**src/rtl/veririsc_controller_if.sv**
```systemverilog
// Control bus between the VeriRISC sequencer and the rest of the CPU datapath.
// The master side is the controller; the slave side is the IR/ALU/PC/memory logic.
interface veririsc_controller_if;
    logic [2:0] opcode;
    logic       zero;
    logic       sel;
    logic       rd;
    logic       ld_ir;
    logic       inc_pc;
    logic       halt;
    logic       ld_pc;
    logic       data_e;
    logic       ld_ac;
    logic       wr;

    modport master (
        input  opcode, zero,
        output sel, rd, ld_ir, inc_pc, halt, ld_pc, data_e, ld_ac, wr
    );

    modport slave (
        output opcode, zero,
        input  sel, rd, ld_ir, inc_pc, halt, ld_pc, data_e, ld_ac, wr
    );
endinterface

```
**src/rtl/veririsc_controller.sv**
```systemverilog
// 8-phase VeriRISC instruction sequencer: steps fetch/execute phases and decodes
// the strobes for address mux, memory, IR, PC and accumulator from phase/opcode/zero.
module veririsc_controller (
    input  logic                  clk,
    input  logic                  rst,
    veririsc_controller_if.master bus
);

    typedef enum logic [2:0] {
        INST_ADDR  = 3'd0,
        INST_FETCH = 3'd1,
        INST_LOAD  = 3'd2,
        IDLE       = 3'd3,
        OP_ADDR    = 3'd4,
        OP_FETCH   = 3'd5,
        ALU_OP     = 3'd6,
        STORE      = 3'd7
    } phase_t;

    localparam logic [2:0] OP_HLT = 3'd0;
    localparam logic [2:0] OP_SKZ = 3'd1;
    localparam logic [2:0] OP_ADD = 3'd2;
    localparam logic [2:0] OP_AND = 3'd3;
    localparam logic [2:0] OP_XOR = 3'd4;
    localparam logic [2:0] OP_LDA = 3'd5;
    localparam logic [2:0] OP_STO = 3'd6;
    localparam logic [2:0] OP_JMP = 3'd7;

    phase_t r_phase;
    phase_t w_phase_nxt;
    logic   r_halted;
    logic   w_halted_nxt;
    logic   w_aluop;
    logic   w_is_sto;
    logic   w_is_jmp;

    always_ff @(posedge clk) begin
        if (rst) begin
            r_phase  <= INST_ADDR;
            r_halted <= 1'b0;
        end else begin
            r_phase  <= w_phase_nxt;
            r_halted <= w_halted_nxt;
        end
    end

    always_comb begin
        w_phase_nxt  = r_phase;
        w_halted_nxt = r_halted;
        w_aluop      = (bus.opcode == OP_ADD) || (bus.opcode == OP_AND) ||
                       (bus.opcode == OP_XOR) || (bus.opcode == OP_LDA);
        w_is_sto     = (bus.opcode == OP_STO);
        w_is_jmp     = (bus.opcode == OP_JMP);
        bus.sel      = 1'b0;
        bus.rd       = 1'b0;
        bus.ld_ir    = 1'b0;
        bus.inc_pc   = 1'b0;
        bus.halt     = 1'b0;
        bus.ld_pc    = 1'b0;
        bus.data_e   = 1'b0;
        bus.ld_ac    = 1'b0;
        bus.wr       = 1'b0;

        if (r_halted) begin
            // Frozen in OP_ADDR; only reset releases the sequencer.
            bus.halt = 1'b1;
        end else begin
            if (r_phase == OP_ADDR && bus.opcode == OP_HLT) begin
                w_halted_nxt = 1'b1;
            end else begin
                w_phase_nxt = phase_t'(r_phase + 3'd1);
            end

            case (r_phase)
                INST_ADDR: begin
                    bus.sel = 1'b1;
                end
                INST_FETCH: begin
                    bus.sel = 1'b1;
                    bus.rd  = 1'b1;
                end
                INST_LOAD, IDLE: begin
                    bus.sel   = 1'b1;
                    bus.rd    = 1'b1;
                    bus.ld_ir = 1'b1;
                end
                OP_ADDR: begin
                    bus.halt   = (bus.opcode == OP_HLT);
                    bus.inc_pc = (bus.opcode != OP_HLT);
                end
                OP_FETCH: begin
                    bus.rd = w_aluop;
                end
                ALU_OP: begin
                    // Skip taken by a second PC increment; data_e starts early for write setup.
                    bus.rd     = w_aluop;
                    bus.inc_pc = (bus.opcode == OP_SKZ) && bus.zero;
                    bus.ld_pc  = w_is_jmp;
                    bus.data_e = w_is_sto;
                end
                STORE: begin
                    bus.rd     = w_aluop;
                    bus.ld_ac  = w_aluop;
                    bus.ld_pc  = w_is_jmp;
                    bus.wr     = w_is_sto;
                    bus.data_e = w_is_sto;
                end
                default: begin
                    bus.sel = 1'b1;
                end
            endcase
        end
    end

endmodule

```
**src/flat_wrapper.sv**
```systemverilog
// flat-port wrapper written by rule: the top's interface ports become plain ports
module veririsc_controller_flat 
  (clk, rst, bus_opcode, bus_zero, bus_sel, bus_rd, bus_ld_ir, bus_inc_pc, bus_halt, bus_ld_pc, bus_data_e, bus_ld_ac, bus_wr);
  veririsc_controller_if bus_i ();
  input  logic clk;
  input  logic rst;
  input wire logic [$bits(bus_i.opcode)-1:0] bus_opcode;
  input wire logic [$bits(bus_i.zero)-1:0] bus_zero;
  output wire logic [$bits(bus_i.sel)-1:0] bus_sel;
  output wire logic [$bits(bus_i.rd)-1:0] bus_rd;
  output wire logic [$bits(bus_i.ld_ir)-1:0] bus_ld_ir;
  output wire logic [$bits(bus_i.inc_pc)-1:0] bus_inc_pc;
  output wire logic [$bits(bus_i.halt)-1:0] bus_halt;
  output wire logic [$bits(bus_i.ld_pc)-1:0] bus_ld_pc;
  output wire logic [$bits(bus_i.data_e)-1:0] bus_data_e;
  output wire logic [$bits(bus_i.ld_ac)-1:0] bus_ld_ac;
  output wire logic [$bits(bus_i.wr)-1:0] bus_wr;
  assign bus_i.opcode = bus_opcode;
  assign bus_i.zero = bus_zero;
  assign bus_sel = bus_i.sel;
  assign bus_rd = bus_i.rd;
  assign bus_ld_ir = bus_i.ld_ir;
  assign bus_inc_pc = bus_i.inc_pc;
  assign bus_halt = bus_i.halt;
  assign bus_ld_pc = bus_i.ld_pc;
  assign bus_data_e = bus_i.data_e;
  assign bus_ld_ac = bus_i.ld_ac;
  assign bus_wr = bus_i.wr;
  veririsc_controller u_core (.clk(clk), .rst(rst), .bus(bus_i));
endmodule
```
**config.mk**
```make
export PLATFORM = ihp-sg13g2
export DESIGN_NAME = veririsc_controller_flat
export DESIGN_NICKNAME = d
export VERILOG_FILES = /design/src/rtl/veririsc_controller_if.sv /design/src/rtl/veririsc_controller.sv /design/src/flat_wrapper.sv
export SDC_FILE = /design/constraint.sdc
export NUM_CORES = 1
export LEC_CHECK = 0
export BUFFER_PORTS_ARGS = -buffer_cell sg13g2_buf_2
export CORE_AREA = 18 18 81 84
export CTS_CLUSTER_SIZE = 4
export DETAILED_ROUTE_END_ITERATION = 6
export DIE_AREA = 0 0 99 102
export PLACE_DENSITY = 0.4
export SKIP_LAST_GASP = 1
export SLEW_MARGIN = 20
export SYNTH_ARGS = -nofsm -noshare
export SYNTH_HDL_FRONTEND = slang
export SYNTH_SLANG_ARGS = --single-unit
```
**constraint.sdc**
```tcl
create_clock -name clk -period 1.83 [get_ports clk]
set_input_delay 0.0915 -clock clk [delete_from_list [all_inputs] [get_ports clk]]
set_output_delay 0.0915 -clock clk [all_outputs]
set_load 0.03 [all_outputs]
```
==> reports/qor.txt, run 1 <==
die height = 102 um
Fillers = 309
CP startpoint = u_core.r_halted
# clock sinks = 4
RSZ-0062 raised after global routing = no
largest net degree at the start of global routing = 9
tap cells = 0
# DRC = 0
Ys Warns = 1
Hold WS = 0.0973 ns
latest clock arrival within the worst-skew pair = 0.13 ns
slowest CP cell = dfrbpq_1
CP Launch Type = flop
Worst Hold Depth = 2
hold_buf cts = 0
max_cap viols = 0
grt total ovfl = 0
Worst-path clk slew = 0.03 ns
NetSw = 0.0000535 W
P_int = 0.000175 W
post-placement cell count = 55
Net Sw Frac = 23.4%
via/cell ratio = 5.02
Static Leak = 205 nW
Die Footprint = 10,100 um^2
Total GRT Usage = 1.92%
R2R Path End = u_core.r_halted
crit-path max FO = 8
HP Class = in2reg
Synth Cell Area = 523 um^2
max-fanout violation count = 0
PostCTS Resize Cnt = 0
Slew Limit Fails = 0
first-pass GRT wire length = 2010 um
power share of the combinational group = 19.1%
IO buf count = 14
nets = 66
PwrDens = 328 nW/um^2
core box area = 4010 um^2
# Post-CTS Setup Buffers = 0
Detailed Routing Iterations Pass 1 = 4
WS Path Type = reg2out
Setup Total Neg Slack = 0 ns
final setup fails = 0
DP Wirelength = 1100 um
Yosys top cell by area = dfrbpq_1
DR WL Metal3 = 706 um
CP Data Arrival Time = 0.91 ns
die width = 99 um
Final GP Congestion = 0.443
commonest cells after routing, fill and taps aside = buf_2 (17), inv_1 (5)
distinct cell type count after synthesis = 15
initial antenna violation count = 0
Initial Util = 13.0%
fin crit period = 1.00 ns
sequential share of the synthesized area = 37.5%
Hold Startpoint = rst
root buffer cell = buf_2
Hold Vio Cnt, Final = 0
Area contributors post-synth = dfrbpq_1 (38%), xnor2_1 (8.3%), nor3_2 (6.3%)
setup ws final = 0.826 ns
via count = 291
WP data required = 1.74 ns
Metal4 routed wirelength = 0 um
Syn Area/Cell = 13.8 um^2
Synth top area share = 37.5%
Clock Skew = 0.00203 ns
total power = 0.000229 W
io pins = 15
Worst R2R Start = u_core.r_phase[0]
Slew headroom = 92.5%
Worst Hold End = u_core.r_halted
Flop pwr share = 57.6%
CTS Buf Count = 3
final cycle utilization of the critical path = 54.9%
Metal2 wire length = 599 um
status = finished, final reports clean
Worst Setup End Kind = output pin
clock buffer depth = 2
CTS tree = done
vias in the first global route = 336
#FFs+latches synth = 4
commonest non-fill, non-tap cell in the layout = buf_2
remaining antenna violation count = 0
First DRT Iteration DRCs = 9
worst vdd ir = 1.05 mV
Post-Place Setup Slack = 0.979 ns
fraction of layout cells with a size suffix above 1 = 32.8%
Max H-tree Level = 1
Clk pwr share = 23.3%
total wire length = 1310 um
flop2flop setup slack = 1.14 ns
r2r worst-path depth = 3
Final Non-Filler Cells = 58
Worst-Margin Slew = 0.188 ns
Ant. Diodes = 0
Core Rows = 17
critical path's largest stage delay = 0.24 ns
routed len/inst = 22.5 um
Area Overhead vs Synth = 33.7%
CP cell instances = nand3b_1 -> nor3_2 -> and2_1 -> buf_2
maximum operating frequency = 0.996 GHz
Cells after Synth = 38
==> flip-flops by register name (all words and copies together), names as in the netlist <==
| name | cells |
|---|---|
| u_core.r_halted | 1 |
| u_core.r_phase | 3 |
==> metal layers <==
metal	vias to the layer above	part of all wire (%)	track usage, %
Metal5	-	0	0
Metal4	0	0	0
Metal3	0	54	3.64
Metal2	124	46	4.04
Metal1	167	-	-
==> cell type report <==
| type | instances | area [um^2] | share of cell area (%) |
|---|---|---|---|
| Timing Repair Buffer | 14 | 127 | 18.2 |
| Sequential cell | 4 | 196 | 28.1 |
| Inverter | 5 | 27.2 | 3.90 |
| Multi-Input combinational cell | 28 | 292 | 41.8 |
| Clock buffer | 3 | 27.2 | 3.90 |
| Tie cell | 4 | 29.0 | 4.16 |
==> how the worst max path moves through the flow <==
stage / endpoint / slack (ns) / cells past startpoint
6_report: bus_wr / 0.83 / 4
5_1_grt: bus_inc_pc / 0.70 / 4
4_1_cts: bus_wr / 0.82 / 4
3_5_place_dp: bus_wr / 0.98 / 4
3_3_place_gp: bus_wr / 0.99 / 4
2_1_floorplan: bus_wr / 0.91 / 3
==> power groups by stage <==
stage	clock, W	combinational, W	sequential (W)
global route	0.0000598	0.0000485	0.000133
global placement	0	0.0000449	0.000133
detailed placement	0	0.0000440	0.000133
CTS	0.0000549	0.0000442	0.000132
floorplan	0	0.0000275	0.000131
finish	0.0000534	0.0000437	0.000132
==> critical path, delay by kind of cell (launching register included) <==
family	cells	cell delay, ns
simple gates	3	0.43
flops	1	0.24
buf+inv	1	0.11
==> synth_stat cells <==
cell type and n:
nor4_1 1, xnor2_1 3, nand3b_1 2, inv_1 5, nor3_2 2, nor3_1 2
dfrbpq_1 4, nor2_1 4, nor2b_1 1, nand4_1 1, tiehi 1, and2_1 3
a221oi_1 2, nand2_1 4, a21oi_1 3
==> cells by family after synthesis <==
kind of cell,share of synthesized area [%]
and+or+nand+nor,36.8
other,1.39
buffers and inverters,5.21
DFF,37.5
AOI/OAI and AO/OA,10.8
xor gates and xnor gates,8.33
==> per-stage QoR <==
stage	cell area (um^2)	util, %
4_1_cts	699	17.4
3_3_place_gp	671	16.7
5_1_grt	699	17.4
3_5_place_dp	671	16.7
6_report	699	17.4
2_1_floorplan	544	-
No activity file was read; power rests on OpenSTA's default activity.
==> run 2: changes to the inputs <==
Settings changed: ABC_AREA set to 1, PLACE_DENSITY 0.4 to 0.41.
Clock period 1.83 ns to 0.98 ns, I/O delays scaled along.
==> run 2 against run 1 <==
Net effect:
- hold slack got worse by 0.059 ns
- clock power increased by 85%
- synthesized area grew 8.7%
- register-to-register slack got worse by 0.90 ns
- largest cell class unchanged
- die area did not move
- synthesized cell count increased by 16%
- sequential power rose by 89%
- critical path type unchanged
==> reports/qor.txt, run 2 <==
status = finished, final reports clean
Slew headroom = 94.0%
P_int = 0.000332 W
critical path's largest stage delay = 0.22 ns
fin crit period = 0.921 ns
Syn Area/Cell = 12.9 um^2
power share of the combinational group = 20.4%
commonest cells after routing, fill and taps aside = buf_2 (18), nand2_1 (4), tiehi (4)
root buffer cell = buf_2
largest reg by FF count = u_core.r_phase
vias in the first global route = 361
First DRT Iteration DRCs = 32
post-synthesis compound-gate area fraction = 8.95%
die height = 102 um
worst vdd ir = 4.14 mV
die width = 99 um
commonest non-fill, non-tap cell in the layout = buf_2
PwrDens = 562 nW/um^2
final cycle utilization of the critical path = 94.0%
Hold Vio Cnt, Final = 0
crit-path max FO = 6
grt total ovfl = 0
Post-Place Setup Slack = 0.136 ns
WP data required = 0.93 ns
RSZ-0062 raised after global routing = yes
Detailed Routing Iterations Pass 1 = 3
final core utilization = 19.4%
Flop pwr share = 57.1%
nets = 75
largest family of logic cells by synthesized area = simple AND/OR/NAND/NOR gates
Final GP Congestion = 0.461
Worst-path clk slew = 0.03 ns
fraction of layout cells with a size suffix above 1 = 46.3%
Total GRT Usage = 2.11%
Worst Hold Depth = 2
most frequent cells after synthesis = nor2_1 (5), dfrbpq_1 (4), nand2_1 (4)
core box area = 4010 um^2
IO buf count = 14
WS Path Type = reg2out
NetSw = 0.000105 W
largest net degree at the start of global routing = 8
mux share of post-synthesis cell area = 0%
latest clock arrival within the worst-skew pair = 0.13 ns
max-fanout violation count = 0
clock buffer depth = 2
slowest CP cell = dfrbpq_2
Clk pwr share = 22.6%
cell mode on critical path = buf_2
Slew Limit Fails = 0
Worst R2R Start = u_core.r_phase[0]
sequential share of the synthesized area = 34.5%
DP Wirelength = 1150 um
via count = 328
final setup fails = 0
GRT Metal3 Usage = 3.34%
CP cell instances = nand2_2 -> inv_2 -> nand4_1 -> buf_2 -> nor2_2 -> buf_2
GR peak layer = Metal2
# clock sinks = 4
via/cell ratio = 4.90
# DRC = 0
hold_buf cts = 0
CP Data Arrival Time = 0.87 ns
CTS tree = done
Clock Skew = 0.000743 ns
Area Overhead vs Synth = 37.1%
flop2flop setup slack = 0.24 ns
Top Registers = u_core.r_phase x3, u_core.r_halted x1
first-pass GRT wire length = 2220 um
HP Class = in2reg
most common cell in the netlist = nor2_1
Metal4 Track Usage GR = 0%
tap cells = 0
Net Sw Frac = 24.0%
Worst Hold End = u_core.r_halted
max FFs per register = 3
Yosys top cell by area = dfrbpq_1
distinct cell type count after synthesis = 19
Static Leak = 200 nW
Synth Cell Area = 568 um^2
Worst Setup End Kind = output pin
io pins = 15
initial antenna violation count = 0
post-synthesis simple-gate area fraction = 41.5%
r2r worst-path depth = 5
Die Footprint = 10,100 um^2
Core Rows = 17
setup ws final = 0.0588 ns
CTS Buf Count = 3
Area contributors post-synth = dfrbpq_1 (35%), nor2_1 (6.4%), nand2_2 (5.8%)
xor/xnor share of the synthesized area = 5.11%
Ys Warns = 1
Ant. Diodes = 0
remaining antenna violation count = 0
Initial Util = 14.2%
total wire length = 1380 um
R2R Path End = u_core.r_phase[0]
Synth top area share = 34.5%
prevailing post-synth register cell = dfrbpq_1
Worst-Margin Slew = 0.150 ns
Hold Startpoint = rst
Max H-tree Level = 1
#FFs+latches synth = 4
routed len/inst = 20.6 um
CP Launch Type = flop
max_cap viols = 0
Metal2 GRT Util = 5.27%
maximum operating frequency = 1.09 GHz
Cells after Synth = 44
run 2: cell types whose count changed after synthesis, moves of 2 or more:
cell	before	now
nand3b_1	2	0
and2_1	3	0
inv_1	5	3
inv_2	0	3
nand3_1	0	2
nand2_2	0	3
run 2: how the worst max path moves through the flow:
stage                       from          to  cells after the start
6_report       u_core.r_phase[2]  bus_data_e                      6
3_5_place_dp   u_core.r_phase[2]      bus_wr                      5
2_1_floorplan  u_core.r_phase[2]      bus_wr                      4
4_1_cts          u_core.r_halted      bus_wr                      4
5_1_grt        u_core.r_phase[2]      bus_wr                      5
3_3_place_gp   u_core.r_phase[2]      bus_wr                      5
run 2: cell families (layout without fill, tap and decap cells):
group / count (synthesis) / in the layout
simple gates: 25 / 25
buf+inv: 7 / 27
flops: 4 / 4
xor+xnor: 2 / 2
other cells: 1 / 4
compound gates: 5 / 5
run 2: timing repair:
action	4_1_cts	5_1_grt
setup buffers	0	3
resized for setup	1	4
pin swaps	0	2
endpoints found under the setup margin	1	2
gates cloned	0	0
run 2: worst max-delay path: cells and delay by family (launching register included):
family        cells  cell delay [ns]
flops             1             0.22
simple gates      3             0.25
buf+inv           3             0.28
run 2: cell type report:
type,instances,area [um^2]
tie,4,29.0
sequential,4,200
fill,311,3230
multi-input combinational,32,323
inverter,7,49.0
clock buffer,3,27.2
timing repair buffer,17,151
run 2: per-layer routing:
| metal | share of wire, % | wire [um] |
|---|---|---|
| Metal2 | 61 | 841 |
| Metal5 | 0 | 0 |
| Metal3 | 38 | 528 |
| Metal4 | 0.65 | 9 |
run 2: power groups by stage:
stage	Sequential, W	Combinational, W	Clock [W]
floorplan	0.000248	0.0000547	0
global placement	0.000250	0.0000873	0
detailed placement	0.000250	0.0000868	0
CTS	0.000249	0.0000869	0.000103
global route	0.000250	0.0000999	0.000116
finish	0.000250	0.0000891	0.0000988
run 2: through the flow:
stage	area [um^2]	hold WS (ns)	total power (W)	instances	TNS [ns]
3_5_place_dp	717	0.179	0.000337	61	0
4_1_cts	746	0.0372	0.000438	64	0
6_report	778	0.0379	0.000438	67	0
3_3_place_gp	717	0.183	0.000337	61	0
5_1_grt	778	0.0326	0.000467	67	-0.0253
2_1_floorplan	590	0.102	0.000302	47	0
==> run 3: changes to the inputs <==
Settings changed: ABC_AREA 1 to not set, PLACE_DENSITY 0.41 to 0.4.
==> run 3 against run 2 <==
Net effect:
- clock skew grew 0.00069 ns
- non-clock buffer count shrank 1
- first-iteration DRC count shrank 9.4%
- routed wire length shrank 9.0%
- critical endpoint is now bus_wr
==> reports/qor.txt, run 3 (synthesis gave the netlist of run 1 again) <==
status = finished, final reports clean
Core Rows = 17
fin crit period = 0.951 ns
nets = 68
latest clock arrival within the worst-skew pair = 0.13 ns
Sequential Area = 196 um^2
Metal2 wire length = 531 um
CP Data Arrival Time = 0.90 ns
max_cap viols = 0
Static Leak = 205 nW
Fillers = 301
worst vdd ir = 3.48 mV
CP Launch Type = flop
CTS Buf Count = 3
io pins = 15
max-fanout violation count = 0
critical path's largest stage delay = 0.22 ns
max FFs per register = 3
Worst-path clk slew = 0.03 ns
final core utilization = 18.1%
Setup Total Neg Slack = 0 ns
Metal4 routed wirelength = 0 um
Hold Startpoint = rst
IO buf count = 14
initial antenna violation count = 0
Initial Util = 13.0%
slowest CP cell = dfrbpq_1
PwrDens = 594 nW/um^2
hold_buf cts = 0
CP top delay family = simple AND/OR/NAND/NOR gates
Worst R2R Start = u_core.r_phase[1]
CP startpoint = u_core.r_halted
root buffer cell = buf_2
CTS tree = done
clock buffer depth = 2
Ant. Diodes = 0
crit-path max FO = 8
routed len/inst = 20.9 um
Hold WS = 0.0536 ns
Detailed Routing Iterations Pass 1 = 4
WP buf/inv = 1
grt total ovfl = 0
Max H-tree Level = 1
# clock sinks = 4
fraction of layout cells with a size suffix above 1 = 33.3%
DP Wirelength = 1080 um
Slew Limit Fails = 0
core box area = 4010 um^2
tap cells = 0
die width = 99 um
die height = 102 um
Die Footprint = 10,100 um^2
DR WL Metal3 = 723 um
largest reg by FF count = u_core.r_phase
remaining antenna violation count = 0
# DRC = 0
maximum operating frequency = 1.05 GHz
First DRT Iteration DRCs = 29
final setup fails = 0
Multi-input gate area = 303 um^2
via count = 313
Worst Setup End Kind = output pin
Area Overhead vs Synth = 38.5%
final cycle utilization of the critical path = 97.0%
Slew headroom = 94.0%
total wire length = 1260 um
first-pass GRT wire length = 2100 um
via/cell ratio = 5.22
commonest cells after routing, fill and taps aside = buf_2 (17), inv_1 (5)
Clock Skew = 0.00144 ns
Final GP Congestion = 0.442
WP data required = 0.93 ns
RSZ-0062 raised after global routing = yes
commonest non-fill, non-tap cell in the layout = buf_2
largest net degree at the start of global routing = 9
WS Path Type = reg2out
Top Registers = u_core.r_phase x3, u_core.r_halted x1
Hold Vio Cnt, Final = 0
Worst-Margin Slew = 0.151 ns
Total GRT Usage = 2.03%
HP Class = in2reg
vias in the first global route = 352
CP cell instances = nand3b_1 -> nor3_2 -> and2_1 -> buf_2
-- run 3: worst paths after layout --
check | cells past startpoint | slack, ns | to
setup / recovery | 4 | 0.03 | bus_wr
hold / removal | 2 | 0.05 | u_core.r_phase[1]
setup reg to reg | 4 | 0.28 | u_core.r_phase[2]
hold reg to reg | 2 | 0.37 | u_core.r_phase[0]
-- run 3: final cells by class --
| type | instances | share of cell area (%) |
|---|---|---|
| Tie cell | 4 | 4.01 |
| Sequential cell | 4 | 27.1 |
| Multi-Input combinational cell | 28 | 41.9 |
| Timing Repair Buffer | 16 | 19.5 |
| Inverter | 5 | 3.76 |
| Clock buffer | 3 | 3.76 |
-- run 3: timing repair --
action / 4_1_cts / 5_1_grt
endpoints found under the hold margin: 0 / 0
resized for setup: 0 / 1
endpoints found under the setup margin: 0 / 3
setup buffers: 0 / 1
-- run 3: per-stage QoR --
step | total power [W] | instance area, um^2 | setup WS, ns | cells
floorplan | 0.000296 | 544 | 0.102 | 41
global placement | 0.000334 | 679 | 0.210 | 56
finish | 0.000430 | 724 | 0.0293 | 60
detailed placement | 0.000332 | 679 | 0.177 | 56
CTS | 0.000434 | 706 | 0.0220 | 59
global route | 0.000459 | 724 | -0.0463 | 60
-- run 3: power breakdown --
part / internal (W) / total, W / switching (W)
Sequential: 0.000235 / 0.000243 / 0.00000785
Clock: 0.0000596 / 0.0000988 / 0.0000390
Combinational: 0.0000346 / 0.0000882 / 0.0000536
-- run 3: routing by layer --
layer	share of wire, %	global-route usage [%]	vias up
Metal5	0	0	-
Metal4	0	0	0
Metal3	58	3.90	0
Metal2	42	4.23	142
Metal1	-	-	171
